[src/rtl/ntt_bank_mapper_if.sv]
// Handshake bundle between the k2 AGU (master) and the bank mapper (slave),
// carrying the index-pair request side and the mapped-pair response side.
interface ntt_bank_mapper_if #(
    parameter int D_WIDTH   = 12,
    parameter int BANK_BITS = 3,
    parameter int ADDR_W    = D_WIDTH - BANK_BITS
);
    logic                 in_valid;
    logic                 in_ready;
    logic [D_WIDTH-1:0]   in_idx0;
    logic [D_WIDTH-1:0]   in_idx1;
    logic                 in_last;

    logic                 out_valid;
    logic                 out_ready;
    logic [BANK_BITS-1:0] out_bank0;
    logic [BANK_BITS-1:0] out_bank1;
    logic [ADDR_W-1:0]    out_addr0;
    logic [ADDR_W-1:0]    out_addr1;
    logic                 out_conflict;
    logic                 out_last;

    modport master (
        output in_valid, in_idx0, in_idx1, in_last, out_ready,
        input  in_ready, out_valid, out_bank0, out_bank1,
               out_addr0, out_addr1, out_conflict, out_last
    );

    modport slave (
        input  in_valid, in_idx0, in_idx1, in_last, out_ready,
        output in_ready, out_valid, out_bank0, out_bank1,
               out_addr0, out_addr1, out_conflict, out_last
    );
endinterface

[src/rtl/ntt_bank_mapper.sv]
// Maps butterfly index pairs to digit-sum banks and row addresses, flags same-bank pairs.
// Latency: 2 cycles (S1 partial sums, S2 banks/outputs); backpressure: 2-deep skid via per-stage valids.
// Backpressure: in_ready = !s1_valid || !s2_valid || out_ready; outputs hold while stalled.
module ntt_bank_mapper #(
    parameter int D_WIDTH   = 12,
    parameter int BANK_BITS = 3,
    parameter int ADDR_W    = D_WIDTH - BANK_BITS
) (
    input  logic               clk,
    input  logic               rst_n,
    ntt_bank_mapper_if.slave   bus,
    output logic [D_WIDTH-1:0] pair_cnt,
    output logic [D_WIDTH-1:0] pass_total,
    output logic [D_WIDTH-1:0] conflict_cnt,
    output logic               done
);

    localparam int NDIG  = (D_WIDTH + BANK_BITS - 1) / BANK_BITS;
    localparam int NLO   = NDIG / 2;
    localparam int PAD_W = NDIG * BANK_BITS;
    // Wide enough for NDIG digits that are all ones, so no carry is lost before the modulo.
    localparam int SUM_W = $clog2(NDIG * ((1 << BANK_BITS) - 1) + 1);

    function automatic logic [SUM_W-1:0] digit_sum(input logic [D_WIDTH-1:0] idx,
                                                   input int first_d,
                                                   input int end_d);
        logic [PAD_W-1:0] pad;
        logic [SUM_W-1:0] acc;
        pad = PAD_W'(idx);
        acc = '0;
        for (int d = 0; d < NDIG; d++) begin
            if (d >= first_d && d < end_d) begin
                acc = acc + SUM_W'(pad[d*BANK_BITS +: BANK_BITS]);
            end
        end
        return acc;
    endfunction

    logic                 s1_valid;
    logic                 s1_last;
    logic [ADDR_W-1:0]    s1_addr0;
    logic [ADDR_W-1:0]    s1_addr1;
    logic [SUM_W-1:0]     s1_lo0;
    logic [SUM_W-1:0]     s1_hi0;
    logic [SUM_W-1:0]     s1_lo1;
    logic [SUM_W-1:0]     s1_hi1;

    logic                 s2_valid;
    logic                 s2_last;
    logic                 s2_conflict;
    logic [BANK_BITS-1:0] s2_bank0;
    logic [BANK_BITS-1:0] s2_bank1;
    logic [ADDR_W-1:0]    s2_addr0;
    logic [ADDR_W-1:0]    s2_addr1;

    logic                 s2_adv;
    logic                 s1_adv;
    logic                 in_fire;
    logic                 out_fire;
    logic [BANK_BITS-1:0] bank0_c;
    logic [BANK_BITS-1:0] bank1_c;

    assign s2_adv   = !s2_valid || bus.out_ready;
    assign s1_adv   = s1_valid && s2_adv;
    assign in_fire  = bus.in_valid && bus.in_ready;
    assign out_fire = s2_valid && bus.out_ready;

    assign bus.in_ready = !s1_valid || s2_adv;

    // Both halves fit in SUM_W, so the truncating cast is exactly mod 2^BANK_BITS.
    always_comb begin
        bank0_c = BANK_BITS'(s1_lo0 + s1_hi0);
        bank1_c = BANK_BITS'(s1_lo1 + s1_hi1);
    end

    always_ff @(posedge clk or negedge rst_n) begin
        if (!rst_n) begin
            s1_valid <= 1'b0;
            s1_last  <= 1'b0;
            s1_addr0 <= '0;
            s1_addr1 <= '0;
            s1_lo0   <= '0;
            s1_hi0   <= '0;
            s1_lo1   <= '0;
            s1_hi1   <= '0;
        end else begin
            if (in_fire) begin
                s1_valid <= 1'b1;
            end else if (s1_adv) begin
                s1_valid <= 1'b0;
            end
            if (in_fire) begin
                s1_last  <= bus.in_last;
                s1_addr0 <= ADDR_W'(bus.in_idx0[D_WIDTH-1:BANK_BITS]);
                s1_addr1 <= ADDR_W'(bus.in_idx1[D_WIDTH-1:BANK_BITS]);
                s1_lo0   <= digit_sum(bus.in_idx0, 0, NLO);
                s1_hi0   <= digit_sum(bus.in_idx0, NLO, NDIG);
                s1_lo1   <= digit_sum(bus.in_idx1, 0, NLO);
                s1_hi1   <= digit_sum(bus.in_idx1, NLO, NDIG);
            end
        end
    end

    always_ff @(posedge clk or negedge rst_n) begin
        if (!rst_n) begin
            s2_valid    <= 1'b0;
            s2_last     <= 1'b0;
            s2_conflict <= 1'b0;
            s2_bank0    <= '0;
            s2_bank1    <= '0;
            s2_addr0    <= '0;
            s2_addr1    <= '0;
        end else begin
            if (s1_adv) begin
                s2_valid    <= 1'b1;
                s2_last     <= s1_last;
                s2_conflict <= (bank0_c == bank1_c);
                s2_bank0    <= bank0_c;
                s2_bank1    <= bank1_c;
                s2_addr0    <= s1_addr0;
                s2_addr1    <= s1_addr1;
            end else if (bus.out_ready) begin
                s2_valid <= 1'b0;
            end
        end
    end

    always_comb begin
        bus.out_valid    = s2_valid;
        bus.out_last     = s2_last;
        bus.out_conflict = s2_conflict;
        bus.out_bank0    = s2_bank0;
        bus.out_bank1    = s2_bank1;
        bus.out_addr0    = s2_addr0;
        bus.out_addr1    = s2_addr1;
    end

    // Counting happens only at the output handshake, so a pair entering while
    // the last one leaves is naturally part of the next pass.
    always_ff @(posedge clk or negedge rst_n) begin
        if (!rst_n) begin
            pair_cnt     <= '0;
            pass_total   <= '0;
            conflict_cnt <= '0;
            done         <= 1'b0;
        end else begin
            done <= 1'b0;
            if (out_fire && s2_last) begin
                pass_total   <= pair_cnt + 1'b1;
                pair_cnt     <= '0;
                conflict_cnt <= '0;
                done         <= 1'b1;
            end else if (out_fire) begin
                pair_cnt <= pair_cnt + 1'b1;
                if (s2_conflict && (conflict_cnt != '1)) begin
                    conflict_cnt <= conflict_cnt + 1'b1;
                end
            end
        end
    end

endmodule
[src/flat_wrapper.sv]
// flat-port wrapper written by rule: the top's interface ports become plain ports
module ntt_bank_mapper_flat 
#(
    parameter int D_WIDTH   = 12,
    parameter int BANK_BITS = 3,
    parameter int ADDR_W    = D_WIDTH - BANK_BITS
)
  (clk, rst_n, pair_cnt, pass_total, conflict_cnt, done, bus_in_valid, bus_in_idx0, bus_in_idx1, bus_in_last, bus_out_ready, bus_in_ready, bus_out_valid, bus_out_bank0, bus_out_bank1, bus_out_addr0, bus_out_addr1, bus_out_conflict, bus_out_last);
  ntt_bank_mapper_if #(.D_WIDTH(D_WIDTH), .BANK_BITS(BANK_BITS), .ADDR_W(ADDR_W)) bus_i ();
  input  logic clk;
  input  logic rst_n;
  output logic [D_WIDTH-1:0] pair_cnt;
  output logic [D_WIDTH-1:0] pass_total;
  output logic [D_WIDTH-1:0] conflict_cnt;
  output logic done;
  input wire logic [$bits(bus_i.in_valid)-1:0] bus_in_valid;
  input wire logic [$bits(bus_i.in_idx0)-1:0] bus_in_idx0;
  input wire logic [$bits(bus_i.in_idx1)-1:0] bus_in_idx1;
  input wire logic [$bits(bus_i.in_last)-1:0] bus_in_last;
  input wire logic [$bits(bus_i.out_ready)-1:0] bus_out_ready;
  output wire logic [$bits(bus_i.in_ready)-1:0] bus_in_ready;
  output wire logic [$bits(bus_i.out_valid)-1:0] bus_out_valid;
  output wire logic [$bits(bus_i.out_bank0)-1:0] bus_out_bank0;
  output wire logic [$bits(bus_i.out_bank1)-1:0] bus_out_bank1;
  output wire logic [$bits(bus_i.out_addr0)-1:0] bus_out_addr0;
  output wire logic [$bits(bus_i.out_addr1)-1:0] bus_out_addr1;
  output wire logic [$bits(bus_i.out_conflict)-1:0] bus_out_conflict;
  output wire logic [$bits(bus_i.out_last)-1:0] bus_out_last;
  assign bus_i.in_valid = bus_in_valid;
  assign bus_i.in_idx0 = bus_in_idx0;
  assign bus_i.in_idx1 = bus_in_idx1;
  assign bus_i.in_last = bus_in_last;
  assign bus_i.out_ready = bus_out_ready;
  assign bus_in_ready = bus_i.in_ready;
  assign bus_out_valid = bus_i.out_valid;
  assign bus_out_bank0 = bus_i.out_bank0;
  assign bus_out_bank1 = bus_i.out_bank1;
  assign bus_out_addr0 = bus_i.out_addr0;
  assign bus_out_addr1 = bus_i.out_addr1;
  assign bus_out_conflict = bus_i.out_conflict;
  assign bus_out_last = bus_i.out_last;
  ntt_bank_mapper #(.D_WIDTH(D_WIDTH), .BANK_BITS(BANK_BITS), .ADDR_W(ADDR_W)) u_core (.clk(clk), .rst_n(rst_n), .bus(bus_i), .pair_cnt(pair_cnt), .pass_total(pass_total), .conflict_cnt(conflict_cnt), .done(done));
endmodule
[config.mk]
export PLATFORM = ihp-sg13g2
export DESIGN_NAME = ntt_bank_mapper_flat
export DESIGN_NICKNAME = d
export VERILOG_FILES = /design/src/rtl/ntt_bank_mapper_if.sv /design/src/rtl/ntt_bank_mapper.sv /design/src/flat_wrapper.sv
export SDC_FILE = /design/constraint.sdc
export NUM_CORES = 1
export LEC_CHECK = 0
export BUFFER_PORTS_ARGS = -buffer_cell sg13g2_buf_2
export CORE_MARGIN = 20
export CORE_UTILIZATION = 40
export CTS_CLUSTER_SIZE = 4
export DETAILED_ROUTE_END_ITERATION = 6
export PLACE_DENSITY = 0.69
export SYNTH_ARGS = -nofsm -noshare
export SYNTH_HDL_FRONTEND = slang
export SYNTH_SLANG_ARGS = --single-unit
export TNS_END_PERCENT = 50
[constraint.sdc]
create_clock -name clk -period 1.4 [get_ports clk]
set_input_delay 0.07 -clock clk [delete_from_list [all_inputs] [get_ports clk]]
set_output_delay 0.07 -clock clk [all_outputs]
set_load 0.005 [all_outputs]
==> results of run 1 <==
worst min-delay path: cells and delay by family:
family                    cells  cell delay [ns]
AOI/OAI and AO/OA             1             0.05
xor gates and xnor gates      1             0.09
buffers and inverters         1             0.07
cells in the final DEF, fill, tap and decap left out, drive strengths merged, types with 3 or more instances in the layout:
cell type,synthesis,final
a21oi,11,11
nor3,11,11
and2,3,3
nor2,20,20
nand2b,10,10
nand2,50,50
and3,3,3
inv,14,14
dlygate4sd3,0,20
xnor2,43,43
nand4,6,6
nand3,5,5
dfrbpq,96,96
buf,16,153
o21ai,49,49
xor2,8,8
mux2,40,40
a22oi,7,7
registers in the layout (all words and copies together), names as in the netlist, 3 cells and up:
signal                cells
u_core.s1_lo0             3
u_core.pass_total        12
u_core.pair_cnt          12
u_core.s1_hi0             3
u_core.s1_addr1           9
u_core.bus.out_bank0      3
u_core.s1_hi1             3
u_core.s1_lo1             3
u_core.s1_addr0           9
u_core.bus.out_addr0      9
u_core.conflict_cnt      12
u_core.bus.out_addr1      9
u_core.bus.out_bank1      3
cells by family (layout without fill, tap and decap cells):
logic type,after synthesis,after routing,share of synthesized area
simple gates,115,115,0.122
flops,96,96,0.581
compound gates,70,70,0.0823
xor+xnor,51,51,0.0915
mux,40,40,0.0897
buf+inv,30,187,0.0334
metal layers:
layer | wire, um | share of wire | GRT usage | up-vias
Metal4 | 146 | 0.0098 | 0 | 0
Metal3 | 6640 | 0.44 | 0.0980 | 30
Metal2 | 8180 | 0.55 | 0.156 | 1481
Metal1 | - | - | - | 1757
Metal5 | 0 | 0 | 0 | -
cell type report:
type                            instances  area [um^2]  share of cell area
Clock buffer                           17          749              0.0736
Inverter                               14         76.2             0.00749
Multi-Input combinational cell        276         3120               0.306
Sequential cell                        96         4700               0.462
Timing Repair Buffer                  156         1530               0.151
power by group:
group | switching, mW | internal, mW | total (mW)
combinational | 0.525 | 0.590 | 1.11
sequential | 0.215 | 4.32 | 4.54
clock | 0.791 | 1.71 | 2.50
through the flow:
| stage | hold slack (ns) | instances | instance area, um^2 | util |
|---|---|---|---|---|
| global route | 0.0291 | 559 | 10200 | 0.528 |
| CTS | 0.00844 | 559 | 10200 | 0.528 |
| finish | 0.0164 | 559 | 10200 | 0.528 |
| floorplan | 0.167 | 402 | 8090 | - |
| detailed placement | 0.245 | 522 | 9100 | 0.472 |
| global placement | 0.248 | 522 | 9100 | 0.472 |
repair_timing:
| item | in CTS | in global routing |
|---|---|---|
| endpoints found under the hold margin | 22 | 0 |
| resized for setup | 0 | 0 |
| hold buffers | 20 | 0 |
how the worst max path moves through the flow:
stage / to / slack (ns) / depth (start not counted)
floorplan: u_core.pass_total[7] / 0.36 / 6
global placement: u_core.conflict_cnt[0] / 0.22 / 5
detailed placement: u_core.pair_cnt[10] / 0.21 / 5
CTS: u_core.pair_cnt[10] / 0.18 / 5
global route: u_core.pair_cnt[10] / 0.06 / 6
finish: u_core.pair_cnt[10] / 0.16 / 5
==> results.txt, run 1 <==
The setup-violating endpoint count in the final report is 0. For the worst setup path, the data required time is ~1.6 ns. The number of max-cap violations came out at 0.

The relative max-transition margin is 0.869. The worst setup slack after placement came out at ~0.21 ns. At the worst endpoint, the arrival time is 1.42 ns. The core area came out at just under 20000 um^2. The flow ran to the end, but the final reports show violations. The mean cell area of the mapped netlist is between 20 and 25 um^2. The initial core utilization came out at 0.420. The mapped netlist covers 8090 um^2. The startpoint identified for the worst hold timing path is bus_in_idx0[0]. The total of warnings raised by yosys is 1. Setup repair after global routing left no endpoint under its margin. The congestion estimate from routability-driven global placement came to 0.516. The number of clock sinks came out at 96. The number of antenna violations at the first check in global routing came to 0. The area growth from synthesis to layout is 25.8%. The standard-cell row count is 36. The share of the clock period used by the worst path after layout came out at 0.886. The filler cell count in the final layout is 1047. The total power density per cell area came out at 801 nW/um^2.

From bottom edge to top edge, the die measures 182 um. The path with the worst hold slack has its endpoint at u_core.s1_lo0[0]. The top cell type by total area after synthesis is dfrbpq_1.

The peak clock frequency supported by timing is 0.807 GHz. The flop-to-flop setup slack is between 0.15 and 0.2 ns. The wire-length estimate of the detail-placed layout is 11700 um.

The checks that failed: max-fanout violations. The number of input and output port buffers inserted came out at 93. The total wire length after detailed routing came out at 15000 um. The share of synthesized area occupied by flip-flops and latches is 0.581. The final-layout setup total negative slack is 0 ns.

In this run the critical register-to-register path is captured at u_core.pair_cnt[10]. For this run, the leading register cell type out of synthesis is dfrbpq_1. The slew at the pin closest to its max-slew limit is approximately 0.33 ns.

Ranked by instance count, the synthesized netlist is headed by dfrbpq_1 (96), nand2_1 (49), o21ai_1 (49). STA classifies the critical path endpoint as a register. The final layout contains 590 nets. The number of vias per cell after detailed routing is 5.85. The number of buffers inserted by post-CTS setup repair came out at 0. Broken down by cell family, the worst path's largest delay share belongs to simple AND/OR/NAND/NOR gates. The clock passes through at most 2 buffers.

The length of the first detailed-routing pass in iterations came out at 4. The routed layout has around 3300 vias. By area the synthesized netlist is led by dfrbpq_1 (58%), mux2_1 (9.0%), xnor2_1 (7.7%). The slack of the critical path is roughly 0.16 ns. The leftover overflow at the end of global routing came out at 0. The number of distinct library cell variants in the gate-level netlist after synthesis is 33. For this run, the slowest stage of the critical path takes 0.27 ns.

In the routed design, unresolved DRC markers number 0. Along the worst hold path, the cell count comes to 3. The chip width is 182 um. For the final database, setup skew stands at 0.00865 ns.

The number of antenna-violating nets in the routed design is 0. In this run, CTS created clock tree buffers numbering 17. The first global-routing pass estimated 23500 um of wire.

The clock transition at the register clock pins on the worst setup and hold paths after CTS came out at 0.03 ns. TritonCTS built the clock tree. The number of max-fanout violations in the final report came out at 1. The deepest level of the CTS H-tree is 4. The number of violations reported at the end of detailed-routing iteration 0 is 105.

0 antenna diodes ended up in the layout. The count of endpoints failing hold in the final timing report came out at 0. For this run, the total global-route usage over all layers was measured as 0.0618. The worst register-to-register path has a depth of 5.

Pin placement for this block handled 94 I/O pins. The static leakage is around 640 nW. The type of the tightest min-delay check is in -> reg. The die covers 33200 um^2. The count of pins over their slew limit is 0. The peak fanout along the critical path is 7. The tap cell instance count is 0.

The average detailed-routed wire length per instance came out at 26.8 um. The fraction of final layout cells with drive strength greater than 1 is 0.224. In the synthesized netlist, the number of instances is 402. The buffering stage count on the worst path with inverters included came out at 0.

The startpoint identified for the worst register-to-register timing path is u_core.pair_cnt[2]. The critical path class is reg -> reg. The number of global-route vias before repair came out at 3556. The worst ir drop on vdd is 13.4 mV.

The number of nets in the synthesized netlist came out at 431. In this run the worst setup path begins at u_core.pair_cnt[2]. The portion of synthesized cell area occupied by the leading cell type came out at 0.581. The kind of start point of the critical path is a register. The clock latency at the later pin of the worst-skew pair is 0.30 ns. The most common cell in the synthesized netlist is dfrbpq_1. The signal on the critical path passes through nand4_1 -> nor2_2 -> and3_2 -> o21ai_1 -> a21o_1. The slowest stage of the critical path belongs to the cell nand4_1. Entering global routing, the biggest net connects 17 pins. In this run the clock root is driven by a buf_8. The total power of the final layout is 8.15 mW. In this run, synthesis produced a sequential element count of between 90 and 100. The final period demand of the worst path is 1.24 ns.
No activity file was read; power rests on OpenSTA's default activity.
==> inputs of run 2 (changes only) <==
--- a/config.mk
+++ b/config.mk
@@ -10,7 +10,7 @@
 export CORE_UTILIZATION = 40
 export CTS_CLUSTER_SIZE = 4
 export DETAILED_ROUTE_END_ITERATION = 6
-export PLACE_DENSITY = 0.69
+export PLACE_DENSITY_LB_ADDON = 0.3
 export SYNTH_ARGS = -nofsm -noshare
 export SYNTH_HDL_FRONTEND = slang
 export SYNTH_SLANG_ARGS = --single-unit
==> run 2 against run 1 <==
The flow still finishes with violations (max-fanout violations). Final cell count up 0.36%. Via count down 0.70%. Clock skew down 0.0053 ns. Design area about the same. Fmax up 5.4%. Worst hold slack worse by 0.00096 ns. Critical path depth unchanged. Die area unchanged. Largest cell class unchanged.
==> results.txt, run 2 (synthesis results as in run 1) <==
The worst-path cell with the longest stage delay is nand4_1. The worst ir drop on vdd is 8.92 mV. Once routing completed, OpenROAD measured the worst setup slack at roughly 0.22 ns.

The initial core utilization came out at 0.420. The portion of total power attributed to sequential cells is 0.558. The count of pins over their slew limit is 0.

The post-detailed-placement half-perimeter wirelength came out at 11400 um. The worst pin sits at a relative slew slack of 0.902. The number of input and output port buffers inserted is 93. The worst setup slack after placement came out at ~0.23 ns. The average detailed-routed wire length per instance came out at 26.0 um. The total routing resource utilization after global routing came out at 0.0617.

For the worst setup path, the data required time is about 1.6 ns. The number of global-route vias before repair came to 3516. The repair_antennas step left the layout with diodes totalling 0. The initialized floorplan defines 36 standard-cell rows. The total power density per cell area is 799 nW/um^2. The setup-violating endpoint count in the final report is 0. For the pin with the worst max-slew slack, the measured transition is 0.245 ns. The worst hold path belongs to the class in -> reg.

The deepest level of the CTS H-tree is 4. STA classifies the critical path endpoint as a register. In this run the critical register-to-register path is captured at u_core.conflict_cnt[10]. The critical path ends at u_core.conflict_cnt[10]. The leftover overflow at the end of global routing is 0. The tool flagged a number of max-cap violations equal to 0. The signed area change from the synthesized netlist to the final layout came out at 25.8%. The largest incremental delay on the critical path is ~0.24 ns.

The count of cells resized by post-cts repair came out at 0. The total wire length after detailed routing came out at 14600 um. The number of logic stages on the critical path including buffering came out at 5. The vias after detailed routing is about 3200. The core area is 19300 um^2. The fraction of final layout cells with drive strength greater than 1 is 0.216. The length in cells of the worst reg-to-reg path came out at 5. The internal power of the cells totals around 6.6 mW.

The top cell types in the final layout, fill and taps aside, are dfrbpq_1 (96), buf_2 (94), nand2_1 (49), o21ai_1 (49), xnor2_1 (43). From bottom edge to top edge, the die measures around 180 um. The critical path class is reg -> reg. For the final database, setup skew stands at 0.00339 ns. The clock transition at the register clock pins on the worst setup and hold paths after CTS came out at 0.03 ns. The relative contribution of combinational cells to total power came out at 0.135. The number of antenna violations at the first check in global routing came out at 0. Routability-driven placement finished with a final weighted congestion of 0.515. The origin of the critical flop-to-flop path is u_core.conflict_cnt[5]. The count of endpoints failing hold in the final timing report came to 0.

The count of boundary I/O pins came out at 94. The buffer depth of the longest clock path is 2. The final period demand of the worst path came out at 1.18 ns.

Setup repair after global routing left no endpoint under its margin. Leaving out fill and tap cells, the most frequent cell in the layout is dfrbpq_1. The root cell of the clock tree is buf_8. The die area is around 33000 um^2. The number of antenna-violating nets in the routed design is 0. The power dissipated by switching net loads came out at 1.51 mW.

The wire length of the first global-routing pass came out at roughly 23000 um. The flow inserted 0 tap cells. The share of power burned in the clock network is 0.307.

The total power of the final layout is 8.13 mW. The total DRC errors in the routed layout is 0. In the finished design, the share of the clock period the worst path needs comes to 0.840.

The number of buffers created by CTS came out at 17. The number of clock sinks is 96. The signal on the critical path passes through nand4_1 -> nor4_2 -> and2_1 -> nor2b_1 -> a221oi_1. The static leakage came out at 646 nW. The kind of cell with the highest combined delay on the critical path is simple AND/OR/NAND/NOR gates.

The post-layout net count is 592. The peak clock frequency supported by timing came out at 0.850 GHz. The worst setup path is launched from a register.

The floorplan step set the die width to 182 um. Of the total power, the share spent switching nets is 0.186. The clock latency at the later pin of the worst-skew pair came out at 0.29 ns.

The most critical setup path has its startpoint at u_core.conflict_cnt[5]. The peak fanout along the critical path is 4. The pin count of the biggest net entering global routing is 17.

The number of max-fanout violations in the final report is 1. The final-layout setup total negative slack is 0 ns. The final reports fail on max-fanout violations. Data arrives at the worst endpoint at 1.33 ns. The largest registers in the layout are u_core.conflict_cnt (12), u_core.pair_cnt (12), u_core.pass_total (12). TritonCTS built the clock tree. The number of violations reported at the end of detailed-routing iteration 0 came out at 129. The flow ran to the end, but the final reports show violations. Hold is met by 0.0154 ns. The length of the first detailed-routing pass in iterations is 4. The buffering stage count on the worst path with inverters included came out at 0. Dividing the detail-routed via count by the number of cells gives 5.78. The flop-to-flop setup slack came out at around 0.22 ns.
[run 2: changes by cell type in the layout (fill, tap and decap cells not counted), sizes merged]
cell  change
buf       +2
[run 2: cell type report]
type                    instances  area, um^2
flip-flops and latches         96        4700
multi-input cells             276        3120
fillers                      1037        9090
clock buffers                  17         749
repair buffers                158        1530
inverters                      14        76.2
[run 2: worst min path at each step]
| stage | from | end | cells after the start |
|---|---|---|---|
| after global routing | bus_in_idx1[0] | u_core.s1_lo1[0] | 3 |
| after CTS | bus_in_idx1[0] | u_core.s1_lo1[0] | 3 |
| after detailed placement | bus_in_valid | u_core.s1_valid | 2 |
| after floorplan | rst_n | u_core.bus.out_addr0[0] | 0 |
| after global placement | bus_in_valid | u_core.s1_valid | 2 |
| final | bus_in_idx1[0] | u_core.s1_lo1[0] | 3 |
[run 2: worst min-delay path, cell delays in order]
cell and delay, ns:
buf_2 0.07, xnor2_1 0.08, o21ai_1 0.05
[run 2: layer usage]
layer / share of wire / GRT usage / wire length (um) / vias to the layer above
Metal1: - / - / - / 1772
Metal2: 0.55 / 0.161 / 8090 / 1443
Metal5: 0.0013 / 0 / 19 / -
Metal4: 0.0091 / 0 / 133 / 3
Metal3: 0.43 / 0.0938 / 6340 / 27
[run 2: power groups by stage]
stage          Combinational (mW)  Clock (mW)  Sequential (mW)
2_1_floorplan               0.634           0             4.53
3_3_place_gp                 1.08           0             4.56
3_5_place_dp                 1.09           0             4.57
4_1_cts                      1.13        2.54             4.55
5_1_grt                      1.23        2.65             4.58
6_report                     1.10        2.50             4.54
[run 2: stage by stage]
step / util / cell area [um^2] / instances
floorplan: - / 8090 / 402
detailed placement: 0.472 / 9100 / 524
finish: 0.528 / 10200 / 561
CTS: 0.528 / 10200 / 561
global placement: 0.472 / 9100 / 524
global route: 0.528 / 10200 / 561
[run 2: what timing repair did]
action	4_1_cts	5_1_grt
hold endpoints to repair	20	0
hold buffers	20	0
setup buffers	0	0
==> inputs of run 3 (changes only) <==
==> constraint.sdc (replaced) <==
create_clock -name clk -period 1.1 [get_ports clk]
set_input_delay 0.055 -clock clk [delete_from_list [all_inputs] [get_ports clk]]
set_output_delay 0.055 -clock clk [all_outputs]
set_load 0.005 [all_outputs]
==> run 3 against run 2 <==
The run still ends with max-fanout violations unresolved. Sequential power increased by 27%. Combinational power increased by 35%. Die area unchanged. Largest cell class unchanged. Highest routed layer is now Metal4.
==> results.txt, run 3 (synthesis results as in run 1) <==
The post-placement cell count is 542. The library cell used most frequently in the layout, excluding fill and tap cells, is buf_2. The worst setup slack after placement came out at approximately 0.020 ns. The tightest min-delay check is of the in -> reg type. Traced cell by cell, the critical path runs through nand4_1 -> buf_1 -> nor4_2 -> and2_1 -> nor2b_1 -> a221oi_1.

The total power of the final layout came out at between 10 and 15 mW. Detailed routing inserted a total of ~3400 vias. The clock transition at the register clock pins on the worst setup and hold paths after CTS came out at 0.03 ns.

Clock tree synthesis selected as its root buffer the cell buf_8. Summed over all layers, the global routing overflow is 0. The standard-cell row count is 36.

The routed length on Metal3 came out at 6700 um. The deepest level of the CTS H-tree came out at 4. The relative max-transition margin is 0.908. The buffer depth of the longest clock path is 2. The tool flagged a number of max-cap violations equal to 0. The count of inserted antenna diode cells is 0. The clock latency at the later pin of the worst-skew pair came out at around 0.30 ns. The number of input and output port buffers inserted came out at 93.

The count of nets left with antenna violations once routing finished came out at 0. The data arrival time at the worst-slack endpoint came out at 1.22 ns. The number of vias per cell after detailed routing is 5.69. The number of global-route vias before repair came to approximately 3600. The wire length of the first global-routing pass is around 24000 um.

The Metal2 routed wirelength after detailed routing is 8290 um. The total DRC errors in the routed layout came out at 0. The worst setup path is launched from a register. The y dimension of the die is 182 um. TritonCTS built the clock tree. The worst ir drop on vdd came out at ~21 mV. The largest incremental delay on the critical path is 0.19 ns. The non-filler instance count after layout came out at 590. The total power density per cell area came out at 992 nW/um^2. The count of boundary I/O pins is 94. Setup violations remaining at the end of the flow were counted as 0. For this design, the slowest cell found on the critical path is dfrbpq_1.

The die area came out at between 30000 and 40000 um^2. The final period demand of the worst path is 1.06 ns. The floorplan step set the die width to approximately 180 um. The peak fanout along the critical path came out at 3. On the final layout, the worst clock skew is 0.00967 ns. Setup repair after global routing could not meet its margin everywhere. The signed area change from the synthesized netlist to the final layout came out at 29.8%. In the final layout, the registers with the most flip-flops are u_core.conflict_cnt (12), u_core.pair_cnt (12), u_core.pass_total (12). The core area is 19300 um^2. Wires add up to between 15000 and 20000 um. After the first detailed-routing iteration, the DRC count stood at 96.

The average detailed-routed wire length per instance came out at 25.9 um. The pin count of the biggest net entering global routing came out at 17. For the pin with the worst max-slew slack, the measured transition is between 0.2 and 0.25 ns.

The final standard cell utilization of the core came out at 0.545. The number of antenna violations at the first check in global routing came out at 0. The detailed-routed wire length on Metal4 came out at around 280 um. The length of the first detailed-routing pass in iterations is 4. The number of buffers created by CTS is 17. After routing, the total negative slack on setup checks comes to 0 ns. The number of max-fanout violations in the final report is 1. At the end of the flow, the number of nets in the layout was 621.

The tap cell instance count is 0. The critical path in this run is classified as reg -> reg. Leaving out fill and tap cells, the most frequent cells in the layout are buf_2 (109), dfrbpq_1 (95), buf_1 (50). The number of clock sinks came out at 96. The slack of the critical path came out at 0.0406 ns. Summed over all cells, the static leakage comes to between 600 and 700 nW.

The run finished, with violations left. The share of the clock period used by the worst path after layout is 0.963. Of the cells placed in the final design, the portion with a size suffix greater than 1 is 0.244. The count of pins over their slew limit came out at 0. The post-detailed-placement half-perimeter wirelength is 11800 um. The count of endpoints failing hold in the final timing report is 0.

Timing would allow up to 0.944 GHz. The final weighted congestion in routability-driven placement came out at 0.517. At the worst endpoint, the required time is 1.26 ns.

The total routing resource utilization after global routing came out at 0.0629. The capturing element type of the critical path is a register. The checks that failed: max-fanout violations.

The initial utilization of the core area, before any placement, comes to 0.420. The highest metal layer used by the detailed router is Metal4.
[run 3: worst paths after layout]
| kind | from | end | slack, ns | depth (start not counted) |
|---|---|---|---|---|
| setup / recovery | u_core.conflict_cnt[4] | u_core.conflict_cnt[10] | 0.04 | 6 |
| hold / removal | bus_out_ready | u_core.bus.out_valid | 0.07 | 3 |
| setup reg to reg | u_core.conflict_cnt[4] | u_core.conflict_cnt[10] | 0.04 | 6 |
| hold reg to reg | u_core.pass_total[4] | u_core.pass_total[4] | 0.28 | 2 |
| max in group asynchronous | rst_n | u_core.bus.out_addr1[7] | 0.31 | 4 |
| min in group asynchronous | rst_n | u_core.bus.out_addr0[1] | 0.37 | 2 |
[run 3: power breakdown]
part	switching, mW	total [mW]	internal [mW]
logic	0.700	1.49	0.792
registers	0.245	5.75	5.50
clock network	0.996	3.17	2.17
[run 3: what timing repair did]
action / CTS / global route
endpoints found under the hold margin: 26 / 1
hold buffers: 22 / 1
setup endpoints to repair: 2 / 21
pin swaps: 1 / 9
setup buffers: 1 / 7
resized for setup: 0 / 6
[run 3: cell type report]
cell class                      count  area, um^2
Clock buffer                       17         749
Sequential cell                    96        4700
Fill cell                        1021        8770
Inverter                           14        76.2
Timing Repair Buffer              187        1840
Multi-Input combinational cell    276        3130
[run 3: stage by stage]
| stage | hold WS (ns) | cell area, um^2 |
|---|---|---|
| after CTS | 0.0123 | 10400 |
| after detailed placement | 0.234 | 9290 |
| after global placement | 0.234 | 9290 |
| final | 0.0657 | 10500 |
| after global routing | 0.0449 | 10500 |
| after floorplan | 0.152 | 8090 |
[run 3: layer usage]
layer / vias to the layer above / GRT usage
Metal1: 1821 / -
Metal3: 42 / 0.0992
Metal5: - / 0
Metal2: 1494 / 0.159
Metal4: 0 / 0
[run 3: critical path, delay by kind of cell (launching register included)]
family                 cells  cell delay, ns
buffers and inverters      1            0.13
flip-flops                 1            0.19
AND/OR/NAND/NOR            4            0.54
AO/OA/AOI/OAI              1            0.07
